Note: the PDK is modified. The flow below ran on ASAP7 with modified .lib files, in which the cells' delays, pin capacitances and power were randomly rescaled. The results are therefore not those of the original ASAP7. The other PDK files (.lef, .gds, wire RC) are unchanged.

File: config.mk
export PLATFORM = asap7
export DESIGN_NAME = lut_interp_16
export DESIGN_NICKNAME = d
export VERILOG_FILES = /design/src/rtl/lut_interp_16.sv
export SDC_FILE = /design/constraint.sdc
export NUM_CORES = 1
export LEC_CHECK = 0
export ABC_AREA = 1
export BUFFER_PORTS_ARGS = -buffer_cell BUFx2_ASAP7_75t_R
export CAP_MARGIN = 0
export CORE_MARGIN = 0.5
export CORE_UTILIZATION = 40
export CORNER = TC
export DETAILED_ROUTE_END_ITERATION = 10
export RECOVER_POWER = 50
export SLEW_MARGIN = 25
export SYNTH_ARGS = -nofsm -noshare
export SYNTH_HDL_FRONTEND = slang
export SYNTH_SLANG_ARGS = --single-unit
export TC_NLDM_LIB_FILES = /design/modified/asap7sc7p5t_AO_RVT_TT_nldm_211120.lib /design/modified/asap7sc7p5t_INVBUF_RVT_TT_nldm_220122.lib /design/modified/asap7sc7p5t_OA_RVT_TT_nldm_211120.lib /design/modified/asap7sc7p5t_SIMPLE_RVT_TT_nldm_211120.lib /design/modified/asap7sc7p5t_SEQ_RVT_TT_nldm_220123.lib
File: constraint.sdc
# times in ps, capacitances in fF
create_clock -name clk -period 1125 [get_ports clk]
set_clock_uncertainty 10 [all_clocks]
set_input_delay 112.5 -clock clk [delete_from_list [all_inputs] [get_ports clk]]
set_output_delay 112.5 -clock clk [all_outputs]
set_load 0.5 [all_outputs]
File: src/rtl/lut_interp_16.sv
// lut_interp_16: linear interpolation between two LUT samples, Q15 argument in, Q15 result out.
// Define LUT_INTERP_ROUND_EN to round half-up on the final shift instead of flooring.
`ifndef LUT_FRAC_WIDTH
`define LUT_FRAC_WIDTH 4
`endif

module lut_interp_16 #(
    parameter int unsigned FRAC_W = `LUT_FRAC_WIDTH,
    parameter int unsigned DATA_W = 16
) (
    input  logic              clk,
    input  logic              reset,
    input  logic              in_valid,
    output logic              in_ready,
    input  logic [DATA_W-1:0] x_in,
    output logic              out_valid,
    input  logic              out_ready,
    output logic [DATA_W-1:0] y,
    output logic              lut_read,
    input  logic              lut_ready,
    output logic [DATA_W-1:0] lut_x,
    input  logic [DATA_W-1:0] lut_base,
    input  logic [DATA_W-1:0] lut_next,
    input  logic [FRAC_W-1:0] lut_frac
);

    localparam int unsigned DIFF_W = DATA_W + 1;
    localparam int unsigned PROD_W = DIFF_W + FRAC_W + 1;

    typedef enum logic [2:0] {StIdle, StIssue, StWait, StMul, StAdd, StOut} state_e;

    state_e state_q, state_d;

    logic [DATA_W-1:0]        lut_x_q;
    logic [DATA_W-1:0]        base_q;
    logic [DATA_W-1:0]        y_q;
    logic signed [DIFF_W-1:0] diff_q;
    logic [FRAC_W-1:0]        frac_q;
    logic signed [PROD_W-1:0] prod_q;

    logic signed [PROD_W-1:0] diff_ext;
    logic signed [PROD_W-1:0] frac_ext;
    logic signed [PROD_W-1:0] base_ext;
    logic signed [PROD_W-1:0] prod_adj;
    logic [DATA_W-1:0]        sum;

`ifdef LUT_INTERP_ROUND_EN
    localparam logic signed [PROD_W-1:0] RoundHalf = PROD_W'(1) << (FRAC_W - 1);
`endif

    // State register
    always_ff @(posedge clk) begin
        if (reset) state_q <= StIdle;
        else       state_q <= state_d;
    end

    // Next-state logic
    always_comb begin
        state_d = state_q;
        case (state_q)
            StIdle:  if (in_valid && in_ready) state_d = StIssue;
            StIssue: state_d = StWait;
            StWait:  if (lut_ready) state_d = StMul;
            StMul:   state_d = StAdd;
            StAdd:   state_d = StOut;
            StOut:   if (out_ready) state_d = StIdle;
            default: state_d = StIdle;
        endcase
    end

    // Outputs; in_ready is masked during reset so it reads 0 while the LUT comes up
    always_comb begin
        in_ready  = (state_q == StIdle) && lut_ready && !reset;
        lut_read  = (state_q == StIssue);
        out_valid = (state_q == StOut);
        y         = y_q;
        lut_x     = lut_x_q;
    end

    // The diff is 17 bits wide so next-base never wraps; frac is zero-extended to stay positive
    always_comb begin
        diff_ext = {{(PROD_W-DIFF_W){diff_q[DIFF_W-1]}}, diff_q};
        frac_ext = {{(PROD_W-FRAC_W){1'b0}}, frac_q};
        base_ext = {{(PROD_W-DATA_W){base_q[DATA_W-1]}}, base_q};
`ifdef LUT_INTERP_ROUND_EN
        prod_adj = prod_q + RoundHalf;
`else
        prod_adj = prod_q;
`endif
        // Result lies between base and next, so the low DATA_W bits are exact
        sum = DATA_W'(base_ext + (prod_adj >>> FRAC_W));
    end

    always_ff @(posedge clk) begin
        if (reset) begin
            lut_x_q <= '0;
            base_q  <= '0;
            diff_q  <= '0;
            frac_q  <= '0;
            prod_q  <= '0;
            y_q     <= '0;
        end else begin
            if (state_q == StIdle && in_valid && in_ready) lut_x_q <= x_in;
            if (state_q == StWait && lut_ready) begin
                base_q <= lut_base;
                diff_q <= {lut_next[DATA_W-1], lut_next} - {lut_base[DATA_W-1], lut_base};
                frac_q <= lut_frac;
            end
            if (state_q == StMul) prod_q <= diff_ext * frac_ext;
            if (state_q == StAdd) y_q <= sum;
        end
    end

endmodule

File: asap7_excerpts/config.mk
# Some lines of asap7/config.mk
# A value set with ?= is a default, which the design's own settings replace.
export DONT_USE_CELLS          = *x1p*_ASAP7* *xp*_ASAP7*
export DONT_USE_CELLS          += SDF* ICG*
export MIN_ROUTING_LAYER       ?= M2
export MIN_CLK_ROUTING_LAYER   ?= M4
export MAX_ROUTING_LAYER       ?= M7
File: asap7_excerpts/tech.lef
# Some lines of asap7/lef/asap7_tech_1x_201209.lef
LAYER M1
  TYPE ROUTING ;
  DIRECTION VERTICAL ;
  PITCH 0.036 ;
  WIDTH 0.018 ;
END M1
LAYER M2
  TYPE ROUTING ;
  DIRECTION HORIZONTAL ;
  WIDTH 0.018 ;
  PITCH 0.045 0.036 ;
END M2
LAYER M3
  TYPE ROUTING ;
  DIRECTION VERTICAL ;
  PITCH 0.036 ;
  WIDTH 0.018 ;
END M3
LAYER M4
  TYPE ROUTING ;
  DIRECTION HORIZONTAL ;
  PITCH 0.048 ;
  WIDTH 0.024 ;
END M4
LAYER M5
  TYPE ROUTING ;
  DIRECTION VERTICAL ;
  PITCH 0.048 ;
  WIDTH 0.024 ;
END M5
LAYER M6
  TYPE ROUTING ;
  DIRECTION HORIZONTAL ;
  PITCH 0.064 ;
  WIDTH 0.032 ;
END M6
LAYER M7
  TYPE ROUTING ;
  DIRECTION VERTICAL ;
  PITCH 0.064 ;
  WIDTH 0.032 ;
  TYPE ROUTING ;
  DIRECTION VERTICAL ;
END M7
# Some lines of asap7/lef/asap7sc7p5t_28_R_1x_220121a.lef
SITE asap7sc7p5t
  CLASS CORE ;
  SIZE 0.054 BY 0.270 ;
END asap7sc7p5t
File: asap7_excerpts/setRC.tcl
# Some lines of asap7/setRC.tcl
# kohm/um and fF/um, for estimates until the routed wires are extracted.
set_layer_rc -layer M2 -resistance 4.62311E-02 -capacitance 1.84542E-01
set_layer_rc -layer M3 -resistance 3.63251E-02 -capacitance 1.53955E-01
set_layer_rc -layer M4 -resistance 2.03083E-02 -capacitance 1.89434E-01
set_layer_rc -layer M5 -resistance 1.93005E-02 -capacitance 1.71593E-01
set_layer_rc -layer M6 -resistance 1.18619E-02 -capacitance 1.76146E-01
set_layer_rc -layer M7 -resistance 1.25311E-02 -capacitance 1.47030E-01
set_wire_rc -signal -resistance 3.23151E-02 -capacitance 1.73323E-01
set_wire_rc -clock -resistance 5.13971E-02 -capacitance 1.44549E-01
File: asap7_excerpts/modified/cells.lib
/* modified .lib (not the original values) */
/* Excerpt of the modified library that the flow read. It holds, for a selection of cell families,
   the type with the most total area after synthesis (run 1). Some cells of the worst setup path
   after synthesis (run 1) are included. Some of that path's arcs have their delay table, with only
   the index points near the path's slews and loads. Where several tables fit an arc's edges, the
   slowest sets its delay; tables that set no delay on this path are left out. Further tables are
   examples, with their first few index points only. Units and nominal conditions, the same in each
   file, are given once. Other cells, attributes and tables are omitted. */
/* /design/modified/asap7sc7p5t_AO_RVT_TT_nldm_211120.lib (modified) */
library (asap7sc7p5t_AO_RVT_TT_nldm_211120) {
  delay_model : table_lookup;
  capacitive_load_unit (1,ff);
  leakage_power_unit : "1pW";
  time_unit : "1ps";
  voltage_unit : "1V";
  nom_voltage : 0.7;
  lu_table_template (delay_template_7x7_x1) {
    variable_1 : input_net_transition;
    variable_2 : total_output_net_capacitance;
  }
  power_lut_template (power_template_7x7_x1) {
    variable_1 : input_transition_time;
    variable_2 : total_output_net_capacitance;
  }
  cell (AOI21x1_ASAP7_75t_R) {
    area : 0.11664;
    leakage_power () {
      value : 66.0187;
    }
    pin (Y) {
      direction : output;
      function : "(!A1 * !B) + (!A2 * !B)";
      timing () {
        related_pin : "A1";
        timing_sense : negative_unate;
        timing_type : combinational;
        cell_rise (delay_template_7x7_x1) {
          index_1 ("40, 80");
          index_2 ("0.72, 1.44, 2.88");
          values ( \
            "16.9183, 21.0046, 28.1486", \
            "21.4222, 26.6812, 35.4672" \
          );
        }
      }
      internal_power () {
        related_pin : "B";
        when : "(!A1 * !A2)";
        rise_power (power_template_7x7_x1) {
          index_1 ("5, 10, 20");
          index_2 ("0.36, 0.72, 1.44");
          values ( \
            "0.182633, 0.185475, 0.188942", \
            "0.178497, 0.182031, 0.185229", \
            "0.178308, 0.178264, 0.179374" \
          );
        }
      }
    }
    pin (A1) {
      direction : input;
      capacitance : 1.02352;
    }
    pin (A2) {
      direction : input;
      capacitance : 0.886226;
    }
    pin (B) {
      direction : input;
      capacitance : 1.04362;
    }
  }
}
/* /design/modified/asap7sc7p5t_INVBUF_RVT_TT_nldm_220122.lib (modified) */
library (asap7sc7p5t_INVBUF_RVT_TT_nldm_211120) {
  lu_table_template (delay_template_7x7_x1) {
    variable_1 : input_net_transition;
    variable_2 : total_output_net_capacitance;
  }
  cell (BUFx2_ASAP7_75t_R) {
    area : 0.0729;
    leakage_power () {
      value : 120.055;
    }
    pin (Y) {
      direction : output;
      function : "A";
      timing () {
        related_pin : "A";
        timing_sense : positive_unate;
        timing_type : combinational;
        cell_rise (delay_template_7x7_x1) {
          index_1 ("10, 20, 40");
          index_2 ("5.76, 11.52");
          values ( \
            "42.0037, 59.0348", \
            "46.6719, 63.6991", \
            "54.9419, 72.0418" \
          );
        }
      }
    }
    pin (A) {
      direction : input;
      capacitance : 0.625106;
    }
  }
  cell (INVx1_ASAP7_75t_R) {
    area : 0.04374;
    leakage_power () {
      value : 42.9734;
    }
    pin (Y) {
      direction : output;
      function : "!A";
      timing () {
        related_pin : "A";
        timing_sense : negative_unate;
        timing_type : combinational;
        cell_rise (delay_template_7x7_x1) {
          index_1 ("20, 40, 80, 160");
          index_2 ("1.44, 2.88");
          values ( \
            "16.9481, 23.4927", \
            "22.9754, 31.3421", \
            "31.2169, 43.0022", \
            "42.5182, 58.8977" \
          );
        }
      }
    }
    pin (A) {
      direction : input;
      capacitance : 0.576533;
    }
  }
}
/* /design/modified/asap7sc7p5t_OA_RVT_TT_nldm_211120.lib (modified) */
library (asap7sc7p5t_OA_RVT_TT_nldm_211120) {
  lu_table_template (delay_template_7x7_x1) {
    variable_1 : input_net_transition;
    variable_2 : total_output_net_capacitance;
  }
  cell (OA21x2_ASAP7_75t_R) {
    area : 0.10206;
    leakage_power () {
      value : 131.588;
    }
    pin (Y) {
      direction : output;
      function : "(A1 * B) + (A2 * B)";
      timing () {
        related_pin : "A2";
        timing_sense : positive_unate;
        timing_type : combinational;
        cell_fall (delay_template_7x7_x1) {
          index_1 ("40, 80, 160");
          index_2 ("1.44, 2.88, 5.76");
          values ( \
            "51.7658, 57.0255, 65.7303", \
            "64.8229, 70.4063, 79.4172", \
            "83.1093, 89.1083, 98.6054" \
          );
        }
      }
    }
    pin (A1) {
      direction : input;
      capacitance : 0.64898;
    }
    pin (A2) {
      direction : input;
      capacitance : 0.684322;
    }
    pin (B) {
      direction : input;
      capacitance : 0.670005;
    }
  }
}
/* /design/modified/asap7sc7p5t_SIMPLE_RVT_TT_nldm_211120.lib (modified) */
library (asap7sc7p5t_SIMPLE_RVT_TT_nldm_211120) {
  lu_table_template (delay_template_7x7_x1) {
    variable_1 : input_net_transition;
    variable_2 : total_output_net_capacitance;
  }
  power_lut_template (power_template_7x7_x1) {
    variable_1 : input_transition_time;
    variable_2 : total_output_net_capacitance;
  }
  cell (AND2x2_ASAP7_75t_R) {
    area : 0.08748;
    leakage_power () {
      value : 62.9101;
    }
    pin (Y) {
      direction : output;
      function : "(A * B)";
      timing () {
        related_pin : "A";
        timing_sense : positive_unate;
        timing_type : combinational;
        cell_rise (delay_template_7x7_x1) {
          index_1 ("5, 10");
          index_2 ("1.44, 2.88, 5.76");
          values ( \
            "21.78, 25.7962, 32.774", \
            "23.1376, 27.1417, 34.1464" \
          );
        }
      }
    }
    pin (A) {
      direction : input;
      capacitance : 0.420494;
    }
    pin (B) {
      direction : input;
      capacitance : 0.4579;
    }
  }
  cell (FAx1_ASAP7_75t_R) {
    area : 0.20412;
    leakage_power () {
      value : 106.094;
    }
    pin (CON) {
      direction : output;
      function : "(!A * !B) + (!A * !CI) + (!B * !CI)";
      timing () {
        related_pin : "CI";
        timing_sense : negative_unate;
        timing_type : combinational;
        when : "(A * !B)";
        cell_fall (delay_template_7x7_x1) {
          index_1 ("20, 40");
          index_2 ("2.88, 5.76, 11.52");
          values ( \
            "32.6408, 49.6885, 83.9503", \
            "39.3087, 56.5621, 90.7457" \
          );
        }
      }
    }
    pin (SN) {
      direction : output;
      function : "(A * B * !CI) + (A * !B * CI) + (!A * B * CI) + (!A * !B * !CI)";
    }
    pin (A) {
      direction : input;
      capacitance : 2.30197;
    }
    pin (B) {
      direction : input;
      capacitance : 2.51585;
    }
    pin (CI) {
      direction : input;
      capacitance : 1.88302;
    }
  }
  cell (NAND2x1_ASAP7_75t_R) {
    area : 0.08748;
    leakage_power () {
      value : 37.4066;
    }
    pin (Y) {
      direction : output;
      function : "(!A) + (!B)";
      timing () {
        related_pin : "A";
        timing_sense : negative_unate;
        timing_type : combinational;
        cell_rise (delay_template_7x7_x1) {
          index_1 ("5, 10, 20");
          index_2 ("0.72, 1.44, 2.88");
          values ( \
            "11.5186, 14.8088, 21.2263", \
            "13.4227, 16.8209, 23.217", \
            "17.4833, 20.8175, 27.2928" \
          );
        }
      }
    }
    pin (A) {
      direction : input;
      capacitance : 1.12881;
    }
    pin (B) {
      direction : input;
      capacitance : 1.12898;
    }
  }
  cell (NOR2x1_ASAP7_75t_R) {
    area : 0.08748;
    leakage_power () {
      value : 71.3946;
    }
    pin (Y) {
      direction : output;
      function : "(!A * !B)";
      timing () {
        related_pin : "A";
        timing_sense : negative_unate;
        timing_type : combinational;
        cell_fall (delay_template_7x7_x1) {
          index_1 ("40, 80");
          index_2 ("0.72, 1.44, 2.88");
          values ( \
            "16.4794, 20.0108, 25.5392", \
            "22.2826, 26.7617, 34.3965" \
          );
        }
      }
      internal_power () {
        related_pin : "B";
        rise_power (power_template_7x7_x1) {
          index_1 ("5, 10");
          index_2 ("0.72, 1.44, 2.88");
          values ( \
            "0.250889, 0.255806, 0.259339", \
            "0.242935, 0.250501, 0.2526" \
          );
        }
      }
    }
    pin (A) {
      direction : input;
      capacitance : 0.971319;
    }
    pin (B) {
      direction : input;
      capacitance : 0.986665;
    }
  }
  cell (OR3x1_ASAP7_75t_R) {
    area : 0.08748;
    leakage_power () {
      value : 40.5025;
    }
    pin (Y) {
      direction : output;
      function : "(A) + (B) + (C)";
      timing () {
        related_pin : "A";
        timing_sense : positive_unate;
        timing_type : combinational;
        cell_fall (delay_template_7x7_x1) {
          index_1 ("10, 20, 40");
          index_2 ("1.44, 2.88, 5.76");
          values ( \
            "51.0406, 60.9879, 78.2947", \
            "55.8481, 65.7833, 83.1025", \
            "65.1776, 75.2202, 92.4927" \
          );
        }
      }
    }
    pin (A) {
      direction : input;
      capacitance : 0.632915;
    }
    pin (B) {
      direction : input;
      capacitance : 0.591776;
    }
    pin (C) {
      direction : input;
      capacitance : 0.592082;
    }
  }
  cell (XOR2x2_ASAP7_75t_R) {
    area : 0.16038;
    leakage_power () {
      value : 110.076;
    }
    pin (Y) {
      direction : output;
      function : "(A * !B) + (!A * B)";
      timing () {
        related_pin : "A";
        timing_sense : positive_unate;
        timing_type : combinational;
        when : "!B";
        cell_fall (delay_template_7x7_x1) {
          index_1 ("10, 20");
          index_2 ("1.44, 2.88, 5.76");
          values ( \
            "34.1792, 38.6727, 46.0013", \
            "38.146, 42.6257, 49.9559" \
          );
        }
      }
    }
    pin (A) {
      direction : input;
      capacitance : 0.856378;
    }
    pin (B) {
      direction : input;
      capacitance : 0.903989;
    }
  }
}
/* /design/modified/asap7sc7p5t_SEQ_RVT_TT_nldm_220123.lib (modified) */
library (asap7sc7p5t_SEQ_RVT_TT_nldm_220123) {
  lu_table_template (delay_template_7x7) {
    variable_1 : input_net_transition;
    variable_2 : total_output_net_capacitance;
  }
  power_lut_template (passive_power_template_7x1) {
    variable_1 : input_transition_time;
  }
  cell (DFFHQNx1_ASAP7_75t_R) {
    area : 0.2916;
    leakage_power () {
      value : 96.4895;
    }
    pin (QN) {
      direction : output;
      function : "IQN";
      timing () {
        related_pin : "CLK";
        timing_sense : non_unate;
        timing_type : rising_edge;
        cell_rise (delay_template_7x7) {
          index_1 ("5, 10, 20");
          index_2 ("0.72, 1.44");
          values ( \
            "52.043, 57.4519", \
            "53.9585, 59.3736", \
            "57.5753, 62.9918" \
          );
        }
      }
    }
    pin (CLK) {
      direction : input;
      capacitance : 0.469989;
      internal_power () {
        when : "(!D * !QN)";
        fall_power (passive_power_template_7x1) {
          index_1 ("5, 10, 20");
          values ( \
            "0.418901, 0.416396, 0.412089" \
          );
        }
      }
    }
    pin (D) {
      direction : input;
      capacitance : 0.553234;
    }
    ff (IQN,IQNN) {
      clocked_on : "CLK";
      next_state : "!D";
    }
  }
}
Results with the modified .lib:
* Word level (Yosys, flattened, before mapping)
Cells that the tools add are included.
** Storage, ports and cells
- Output and inout port bits :: 35
- Logic and storage cells :: 31
- Input port bits :: 57
- Flip-flop bits (word level) :: 92
** Cells by class
- Equal/unequal tests :: 8
- $mul :: 1
- Mux-type cells :: 4
- Reduce and logical (&&, ||, !) cells :: 9
- $add $sub $neg :: 2
** Operators by type and width (number)
- 17-bit by 5-bit multiplier with 20-bit output :: 1
- 3-bit case mux with 6 select lines :: 1
- 16-bit by 16-bit subtractor with 17-bit output :: 1
- 16-bit adder :: 1
- 3-bit 2-to-1 mux :: 3
- 3-bit by 2-bit == test with 1-bit output (second input constant) :: 2
- 3-bit == test (second input constant) :: 2
- 1-bit logical AND :: 6
- 2-bit != test (second input constant) :: 2
- 3-bit by 1-bit == test with 1-bit output (second input constant) :: 1
- 3-bit zero test :: 1
- 3-bit AND reduction :: 1
- 2-bit by 1-bit != test with 1-bit output (second input constant) :: 1
- 1-bit zero test :: 1

* Longest topological paths before layout
Gate-level depths: netlist (run 1).
- Word-level depth :: 6
- Depth in mapped cells :: 21
- Mapped depth without buffers :: 19

* Worst setup path after synthesis (run 1)
No wires, ideal clock.
- Path kind :: reg2reg
- Start point :: register frac_q[3]
- End point :: register prod_q[17] (netlist: prod_adj[17])
- Buffers on the path :: 2
- Period minus slack after synthesis :: 685.6 ps
- Slack :: 439.4 ps
- Cell stages (with the launch flop) :: 16
- Data arrival time :: 651.8 ps
- Cell sequence :: DFFHQNx1 > BUFx6f > BUFx2 > NOR2x1 > XOR2x2 > FAx1 > INVx1 > FAx1 > INVx1 > FAx1 > OA21x2 > OR3x1 > AOI21x1 > NOR2x1 > XOR2x2 > AOI21x1
** On the way
- Longest elaborated chain between the ends :: 1
** RTL lines
- from (decl) :: RTL line 38 : logic [FRAC_W-1:0] frac_q;
- from (signal assigned) :: RTL line 107 : frac_q <= lut_frac;
- 17-bit by 5-bit multiplier with 20-bit output :: RTL line 109 : if (state_q == StMul) prod_q <= diff_ext * frac_ext;
- to (signal assigned) :: RTL line 109
- to (decl) :: RTL line 39 : logic signed [PROD_W-1:0] prod_q;
No other way between the ends.
A chain may end at the register's enable or synchronous reset.

* Worst setup path in the final report (run 1)
Ends and elaborated chain as after synthesis.

* Use of the excerpt's cells after synthesis (run 1)
** Cells by type
- DFFHQNx1 :: number 88, total area 25.661 sq um
- NOR2x1 :: number 162, total area 14.172 sq um
- AOI21x1 :: number 85, total area 9.914 sq um
- XOR2x2 :: number 54, total area 8.661 sq um
- INVx1 :: number 181, total area 7.917 sq um
- FAx1 :: number 37, total area 7.552 sq um
- OA21x2 :: number 53, total area 5.409 sq um
- AND2x2 :: number 57, total area 4.986 sq um
- NAND2x1 :: number 35, total area 3.062 sq um
- BUFx2 :: number 29, total area 2.114 sq um
- OR3x1 :: number 3, total area 0.262 sq um
- other types (20) :: number 162, total area 19.348 sq um
- all cells :: number 946, total area 109.058 sq um

* Cell delays on the worst setup path before layout (run 1)
No wires, ideal clock.
** Start of the path
- Path kind :: reg2reg
- Launch clock arrival :: 0.0 ps
** Arc by arc
- DFFHQNx1 :: timing arc CLK -> QN, edge in and out rise -> rise, input transition 0.0 ps, fanout 1, load capacitance 1.41 fF, arc delay 55.3 ps, arrival at the output 55.3 ps
- BUFx6f :: timing arc A -> Y, edge in and out rise -> rise, input transition 27.2 ps, fanout 10, load capacitance 9.68 fF, arc delay 39.7 ps, arrival at the output 95.0 ps
- BUFx2 :: timing arc A -> Y, edge in and out rise -> rise, input transition 27.8 ps, fanout 10, load capacitance 9.35 fF, arc delay 60.5 ps, arrival at the output 155.5 ps
- NOR2x1 :: timing arc A -> Y, edge in and out rise -> fall, input transition 65.9 ps, fanout 1, load capacitance 0.86 fF, arc delay 21.0 ps, arrival at the output 176.6 ps
- XOR2x2 :: timing arc A -> Y, edge in and out fall -> rise, input transition 21.1 ps, fanout 1, load capacitance 2.51 fF, arc delay 49.8 ps, arrival at the output 226.3 ps
- FAx1 :: timing arc B -> SN, edge in and out rise -> fall, input transition 21.5 ps, fanout 1, load capacitance 0.58 fF, arc delay 40.0 ps, arrival at the output 266.3 ps
- INVx1 :: timing arc A -> Y, edge in and out fall -> rise, input transition 26.0 ps, fanout 1, load capacitance 2.51 fF, arc delay 24.1 ps, arrival at the output 290.4 ps
- FAx1 :: timing arc B -> SN, edge in and out rise -> fall, input transition 30.8 ps, fanout 3, load capacitance 2.69 fF, arc delay 84.2 ps, arrival at the output 374.6 ps
- INVx1 :: timing arc A -> Y, edge in and out fall -> rise, input transition 62.0 ps, fanout 1, load capacitance 1.88 fF, arc delay 30.6 ps, arrival at the output 405.2 ps
- FAx1 :: timing arc CI -> CON, edge in and out rise -> fall, input transition 35.6 ps, fanout 3, load capacitance 2.99 fF, arc delay 38.5 ps, arrival at the output 443.7 ps
- OA21x2 :: timing arc A2 -> Y, edge in and out fall -> fall, input transition 53.8 ps, fanout 4, load capacitance 3.74 fF, arc delay 64.3 ps, arrival at the output 508.0 ps
- OR3x1 :: timing arc A -> Y, edge in and out fall -> fall, input transition 30.2 ps, fanout 3, load capacitance 2.52 fF, arc delay 68.1 ps, arrival at the output 576.1 ps
- AOI21x1 :: timing arc A1 -> Y, edge in and out fall -> rise, input transition 40.3 ps, fanout 1, load capacitance 0.99 fF, arc delay 18.5 ps, arrival at the output 594.6 ps
- NOR2x1 :: timing arc B -> Y, edge in and out rise -> fall, input transition 20.8 ps, fanout 1, load capacitance 0.86 fF, arc delay 11.3 ps, arrival at the output 605.9 ps
- XOR2x2 :: timing arc A -> Y, edge in and out fall -> fall, input transition 13.2 ps, fanout 1, load capacitance 0.89 fF, arc delay 33.7 ps, arrival at the output 639.6 ps
- AOI21x1 :: timing arc A2 -> Y, edge in and out fall -> rise, input transition 13.0 ps, fanout 1, load capacitance 0.55 fF, arc delay 12.1 ps, arrival at the output 651.8 ps
** End of the path
- Data arrival time :: 651.8 ps
- Data required time :: 1091.2 ps
- Slack :: 439.4 ps

Results with the modified .lib:
==> summary.txt, run 1 <==
Logic synthesis
  – Syn nets: 1040
  – Ranking of synthesized cells by area: DFFHQNx1 24%, NOR2x1 13%, AOI21x1 9.1%, XOR2x2 7.9%, INVx1 7.3%
  – Cell taking the most area after synthesis: DFFHQNx1
  – Yosys cell types: 31
  – Top FF cell, synth: DFFHQNx1
  – Avg Cell Area, Syn: 0.115 sq um
  – Synth Instances: 946
  – Mapped cell area: 109 sq um
  – Share of the synthesized area in the top cell type: 23.5%
  – Post-synthesis async set-or-reset flop share: 0%
  – Warnings, synthesis: 1
  – #FFs+latches synth: 88
  – Seq/Total Area, Yosys: 23.5%

Floorplan
  – Ports: 92
  – Die span in y: 17.5 microns
  – CORE AREA: 271 sq um
  – Initial Utilization: 40.2%
  – Site Rows: 61
  – Die Area: 307 sq um
  – Die Width: 17.5 microns

GRT
  – Vias in the first global route: 6753
  – Pin count of the biggest net entering global routing: 38
  – Grt ovf: 0
  – GRT Total Usage: 7.83%
  – First-pass GRT wire length: 3.15 mm

Status
  – Failing checks: slew limit
  – Status: finished with violations

Power
  – Lkg Pwr: 66.8 nW
  – Clock power frac: 19.6%
  – Net Sw Frac: 43.4%
  – Psw: 0.000108 W
  – Worst vdd ir: 1310 uV
  – Design internal power: 0.000141 W
  – PwrDens: 2100 mW/mm^2
  – Total power: 0.000249 W
  – Gate power share: 36.9%
  – Part of the power in registers: 43.4%

Timing
  – Final hold viol count: 0
  – RSZ-0062 raised after global routing: false
  – Max Clock Freq: 1.37 GHz
  – Slew at the pin with the worst max-slew slack: 357 ps
  – Fin worst setup slack: 394 ps
  – Final period util: 65.0%
  – Setup TNS: 0 ps
  – Setup violators final: 0
  – Max Slew Vio Count: 33
  – Min Tclk post-route: 731 ps
  – Slew Limit Headroom: -11.7%

Clocking
  – TritonCTS buffer count: 9
  – Clock Latency Late Sink: 106 ps
  – Clock Sinks: 88
  – Clock Tree Root: BUFx4
  – Longest Clk Path Bufs: 2
  – Post-CTS sizing: 0
  – Cts hold-fix bufs: 0
  – CTS tree: done
  – Htree depth: 3
  – Post-CTS setup buffers: 0
  – Reg clk slew, reported paths: 44 ps

Final layout
  – Diodes inserted: 0
  – Most common library cell in the layout ignoring fill and taps: INVx1
  – Synthesis-to-layout area growth: 8.90%
  – Final nets: 1114
  – Fillers: 1466
  – Share of cells above drive strength 1: 32.3%
  – Commonest cells after routing, fill and taps aside: 183 x INVx1, 162 x NOR2x1, 93 x BUFx2, 88 x DFFHQNx1, 85 x AOI21x1
  – Final core occ: 43.8%
  – Layout Cells excl Fill: 1147

Setup path
  – Crit start category: flip-flop
  – Crit-path max FO: 19
  – Reg2Reg Depth: 13
  – Critical Path RT: 1201 ps
  – Worst r2r src: frac_q[3]
  – R2R setup slack: 394 ps
  – Data arrival, critical path: 807 ps
  – Reg-to-Reg End: prod_adj[17]
  – CP Capture Type: flip-flop
  – CP Class: reg -> reg

Drt
  – Avg WL per Cell: 1.65 microns
  – Vias: 7117
  – Antenna viol nets, final: 0
  – M4 wire length: 90 microns
  – WL M3: 883 microns
  – DR vias/cell: 6.20
  – Number of remaining DRC errors: 0
  – DR pass1 iterations: 3
  – M2 wire length: 842 microns
  – Final WL: 1.89 mm
  – Drt initial violations: 118

Place
  – Placed cells: 1129
  – Setup slack at placement: 384 ps
  – GPL Wtd Cong: 0.562
  – Port bufs: 91
  – DP HPWL: 1.59 mm

Hold path
  – Min-Delay Endpoint: lut_x[15]
  – Worst hold path class: in -> reg
  – Hold path start: x_in[15]
  – WHS Path Cells: 2

Run
  – MaxCap Viol Count: 0
layer usage:
layer | track usage [%] | up-vias
M1 | - | 3002
M2 | 19.7 | 3822
M3 | 15.0 | 208
M4 | 1.75 | 83
M5 | 1.80 | 2
M6 | 0 | 0
M7 | 0 | -
layout make-up:
cell class / count / area, sq um / share of cell area (%)
Tap cell: 122 / 3.56 / 3.00
Clock buffer: 10 / 1.15 / 0.970
Sequential cell: 88 / 25.7 / 21.6
Clock inverter: 6 / 0.525 / 0.442
Multi-Input combinational cell: 640 / 72.6 / 61.2
Inverter: 185 / 8.14 / 6.85
Timing Repair Buffer: 96 / 7.10 / 5.98
flip-flops by register name, summed over array words and instances, names as in the netlist:
register	cells
diff_q	17
y	16
base_q	16
lut_x	16
frac_q	4
state_q	3
prod_adj	16
metrics by stage:
step	hold slack, ps	area [sq um]
2_1_floorplan	49.3	109
3_3_place_gp	50.9	117
3_5_place_dp	51.3	117
4_1_cts	13.9	119
5_1_grt	7.93	119
6_report	16.5	119
kinds of logic (layout without fill, tap and decap cells):
family	after synthesis	after routing	share of synthesized area, %
adder cells (fa/ha/maj)	40	40	7.29
AND/OR/NAND/NOR	305	305	26.3
XOR/XNOR	70	70	10.3
AO/OA/AOI/OAI	225	225	22.7
buffers and inverters	218	297	9.87
flip-flops	88	88	23.5
cells in the mapped netlist (15+ instances only):
| cell | instances |
|---|---|
| AND3x1 | 26 |
| INVx1 | 181 |
| DFFHQNx1 | 88 |
| OA21x2 | 53 |
| XOR2x2 | 54 |
| AOI21x1 | 85 |
| AND2x2 | 57 |
| XNOR2x2 | 15 |
| BUFx2 | 29 |
| OA211x2 | 24 |
| FAx1 | 37 |
| AO21x1 | 47 |
| NOR2x1 | 162 |
| NAND2x1 | 35 |
power groups by stage:
stage          Clock (W)  Combinational (W)  Sequential (W)
2_1_floorplan          0          0.0000837        0.000104
3_3_place_gp           0          0.0000899        0.000114
3_5_place_dp           0          0.0000903        0.000113
4_1_cts        0.0000499          0.0000906        0.000110
5_1_grt        0.0000528          0.0000980        0.000110
6_report       0.0000489          0.0000920        0.000108
critical path, stage by stage, from the launching register on:
cell and delay (ps):
DFFHQNx1 155, NOR2x1 36, XOR2x2 56, FAx1 41, INVx1 25, FAx1 88
INVx1 37, FAx1 42, OA21x2 68, OR3x1 72, AOI21x1 19, NOR2x1 12
XOR2x2 35, AOI21x1 12
worst max-delay path by stage:
stage                          from           end  slack [ps]  cells after the start
after floorplan           frac_q[3]  prod_adj[17]         439                     15
after global placement    frac_q[2]  prod_adj[17]         389                     13
after detailed placement  frac_q[2]  prod_adj[17]         384                     13
after CTS                 frac_q[2]  prod_adj[17]         371                     13
after global routing      frac_q[3]  prod_adj[17]         355                     13
final                     frac_q[3]  prod_adj[17]         394                     13
No activity file was read; power rests on OpenSTA's default activity.
==> run 2: changes to the inputs <==
==> constraint.sdc (replaced) <==
# times in ps, capacitances in fF
create_clock -name clk -period 630 [get_ports clk]
set_clock_uncertainty 10 [all_clocks]
set_input_delay 63 -clock clk [delete_from_list [all_inputs] [get_ports clk]]
set_output_delay 63 -clock clk [all_outputs]
set_load 0.5 [all_outputs]
Results with the modified .lib:
==> summary.txt, run 2 (synthesized netlist as in run 1, its figures left out) <==
Timing
  – Max Slew Vio Count: 95 (+190%)
  – RSZ-0062 raised after global routing: true
  – Min Tclk post-route: 631 ps (-101 ps)
  – Setup violators final: 1 (+1)
  – Worst Hold Margin: 6.00 ps (-10.5 ps)
  – Slew at the pin with the worst max-slew slack: 483 ps (+126 ps)
  – Fin worst setup slack: -0.822 ps (-394 ps)
  – Final hold viol count: 0 (unchanged)
  – Final period util: 100% (+35 points)
  – Max Clock Freq: 1.59 GHz (+16%)
  – Slew Limit Headroom: -51.0% (-39 points)

Place
  – Port bufs: 91 (unchanged)
  – Setup slack at placement: -9.37 ps (-393 ps)
  – GPL Wtd Cong: 0.538 (-4.3%)
  – DP HPWL: 1.62 mm (+2.1%)

Final layout
  – Synthesis-to-layout area growth: 19.1%
  – Commonest cells after routing, fill and taps aside: 171 x INVx1, 157 x NOR2x1, 144 x BUFx2, 88 x DFFHQNx1, 85 x AOI21x1
  – Share of cells above drive strength 1: 40.4% (+8.1 points)
  – Most common library cell in the layout ignoring fill and taps: INVx1
  – Biggest register: diff_q
  – Sequential cell area: 25.7 sq um (unchanged)
  – Fillers: 1437 (-2.0%)
  – Diodes inserted: 0 (unchanged)
  – Footprint of the multi-input gates: 73.1 sq um (+0.64%)
  – Max FFs per register: 17 (unchanged)
  – Final nets: 1222 (+9.7%)

Clocking
  – Reg clk slew, reported paths: 43 ps (about the same)
  – Htree depth: 3 (unchanged)
  – Longest Clk Path Bufs: 2 (unchanged)
  – Clock Latency Late Sink: 106 ps (about the same)
  – CTS tree: done
  – Clock Sinks: 88 (unchanged)
  – Clock Tree Root: BUFx4
  – TritonCTS buffer count: 9 (unchanged)

Setup path
  – CP Capture Type: flip-flop
  – Crit-path max FO: 7 (-12)
  – CP Class: reg -> reg
  – Critical Path RT: 707 ps (-494 ps)
  – Data arrival, critical path: 708 ps (-100 ps)
  – Crit start category: flip-flop

Drt
  – DR pass1 iterations: 3 (unchanged)
  – Final WL: 2.00 mm (+5.7%)
  – Number of remaining DRC errors: 0 (unchanged)
  – Antenna viol nets, final: 0 (unchanged)
  – Drt initial violations: 89 (-25%)
  – DR vias/cell: 6.00 (-3.4%)
  – Avg WL per Cell: 1.59 microns (-3.4%)
  – Vias: 7524 (+5.7%)

Power
  – PwrDens: 3740 mW/mm^2 (+79%)
  – Design internal power: 0.000282 W (+100%)
  – Gate power share: 39.9% (+3.0 points)
  – Part of the power in registers: 37.7% (-5.7 points)
  – Psw: 0.000204 W (+89%)
  – Total power: 0.000486 W (+95%)
  – Worst vdd ir: 2360 uV (+81%)
  – Net Sw Frac: 41.9% (-1.4 points)
  – Clock power frac: 22.4% (+2.8 points)
  – Lkg Pwr: 83.8 nW (+26%)

Status
  – Failing checks: slew limit, setup timing
  – Status: finished with violations

Floorplan
  – Die span in y: 17.5 microns (unchanged)
  – Die Width: 17.5 microns (unchanged)
  – Die Area: 307 sq um (unchanged)
  – Ports: 92 (unchanged)
  – Site Rows: 61 (unchanged)
  – CORE AREA: 271 sq um (unchanged)
  – Initial Utilization: 40.2% (unchanged)

Run
  – MaxCap Viol Count: 0 (unchanged)

GRT
  – GRT Total Usage: 8.23% (+0.40 points)
  – First-pass GRT wire length: 3.30 mm (+4.6%)
  – Pin count of the biggest net entering global routing: 61 (+61%)
  – Grt ovf: 0 (unchanged)
  – Vias in the first global route: 7147 (+5.8%)

Hold path
  – Worst hold path class: in -> reg
[run 2: repair_timing]
item | CTS | global route
setup buffers | 11 | 3
setup endpoints to repair | 1 | 12
endpoints found under the hold margin | 35 | 2
pin swaps | 22 | 26
hold buffers | 50 | 2
resized for setup | 8 | 15
[run 2: stage by stage]
step	setup TNS [ps]	std cells	cell area, sq um	utilization, %
final	-0.822	1255	130	47.9
after global routing	-120	1255	130	47.9
after CTS	-2.13	1250	129	47.6
after detailed placement	-9.37	1173	121	44.7
after global placement	-3.66	1173	121	44.7
after floorplan	-34.2	946	109	-
[run 2: critical path, cell delays in order, from the launching register on]
cell and delay, ps:
DFFHQNx1 70, BUFx6f 41, BUFx12f 36, NOR2x2 12, XOR2x2 48, FAx1 43, INVx1 23, FAx1 61
INVx1 31, FAx1 29, OA21x2 54, OR3x1 70, AOI21x1 21, NOR2x1 12, XOR2x2 34, AOI21x1 12
[run 2: final cells by class]
type | count | share of cell area, %
sequential | 88 | 19.8
multi-input combinational | 640 | 56.3
clock buffer | 12 | 1.51
tap | 122 | 2.74
clock inverter | 4 | 0.640
timing repair buffer | 204 | 12.7
inverter | 185 | 6.39
[run 2: power groups by stage]
stage | registers [W] | clock network, W | logic, W
finish | 0.000183 | 0.000109 | 0.000194
global route | 0.000186 | 0.000116 | 0.000206
CTS | 0.000184 | 0.000111 | 0.000194
detailed placement | 0.000189 | 0 | 0.000185
global placement | 0.000190 | 0 | 0.000184
floorplan | 0.000186 | 0 | 0.000151
[run 2: final timing paths]
path	startpoint	to	slack, ps	depth (start not counted)
worst max-delay path	frac_q[2]	prod_adj[17]	-0.8	15
worst min-delay path	lut_next[15]	diff_q[15]	6	4
worst max register to register	frac_q[2]	prod_adj[17]	-0.8	15
worst min register to register	base_q[15]	base_q[15]	50	1
[run 2: layer usage]
| metal | track usage (%) | wire length [microns] | up-vias |
|---|---|---|---|
| M1 | - | - | 3217 |
| M2 | 20.5 | 900 | 4052 |
| M3 | 16.4 | 963 | 183 |
| M4 | 1.54 | 74 | 66 |
| M5 | 1.70 | 59 | 4 |
| M6 | 0 | 0 | 2 |
| M7 | 0 | 0 | - |
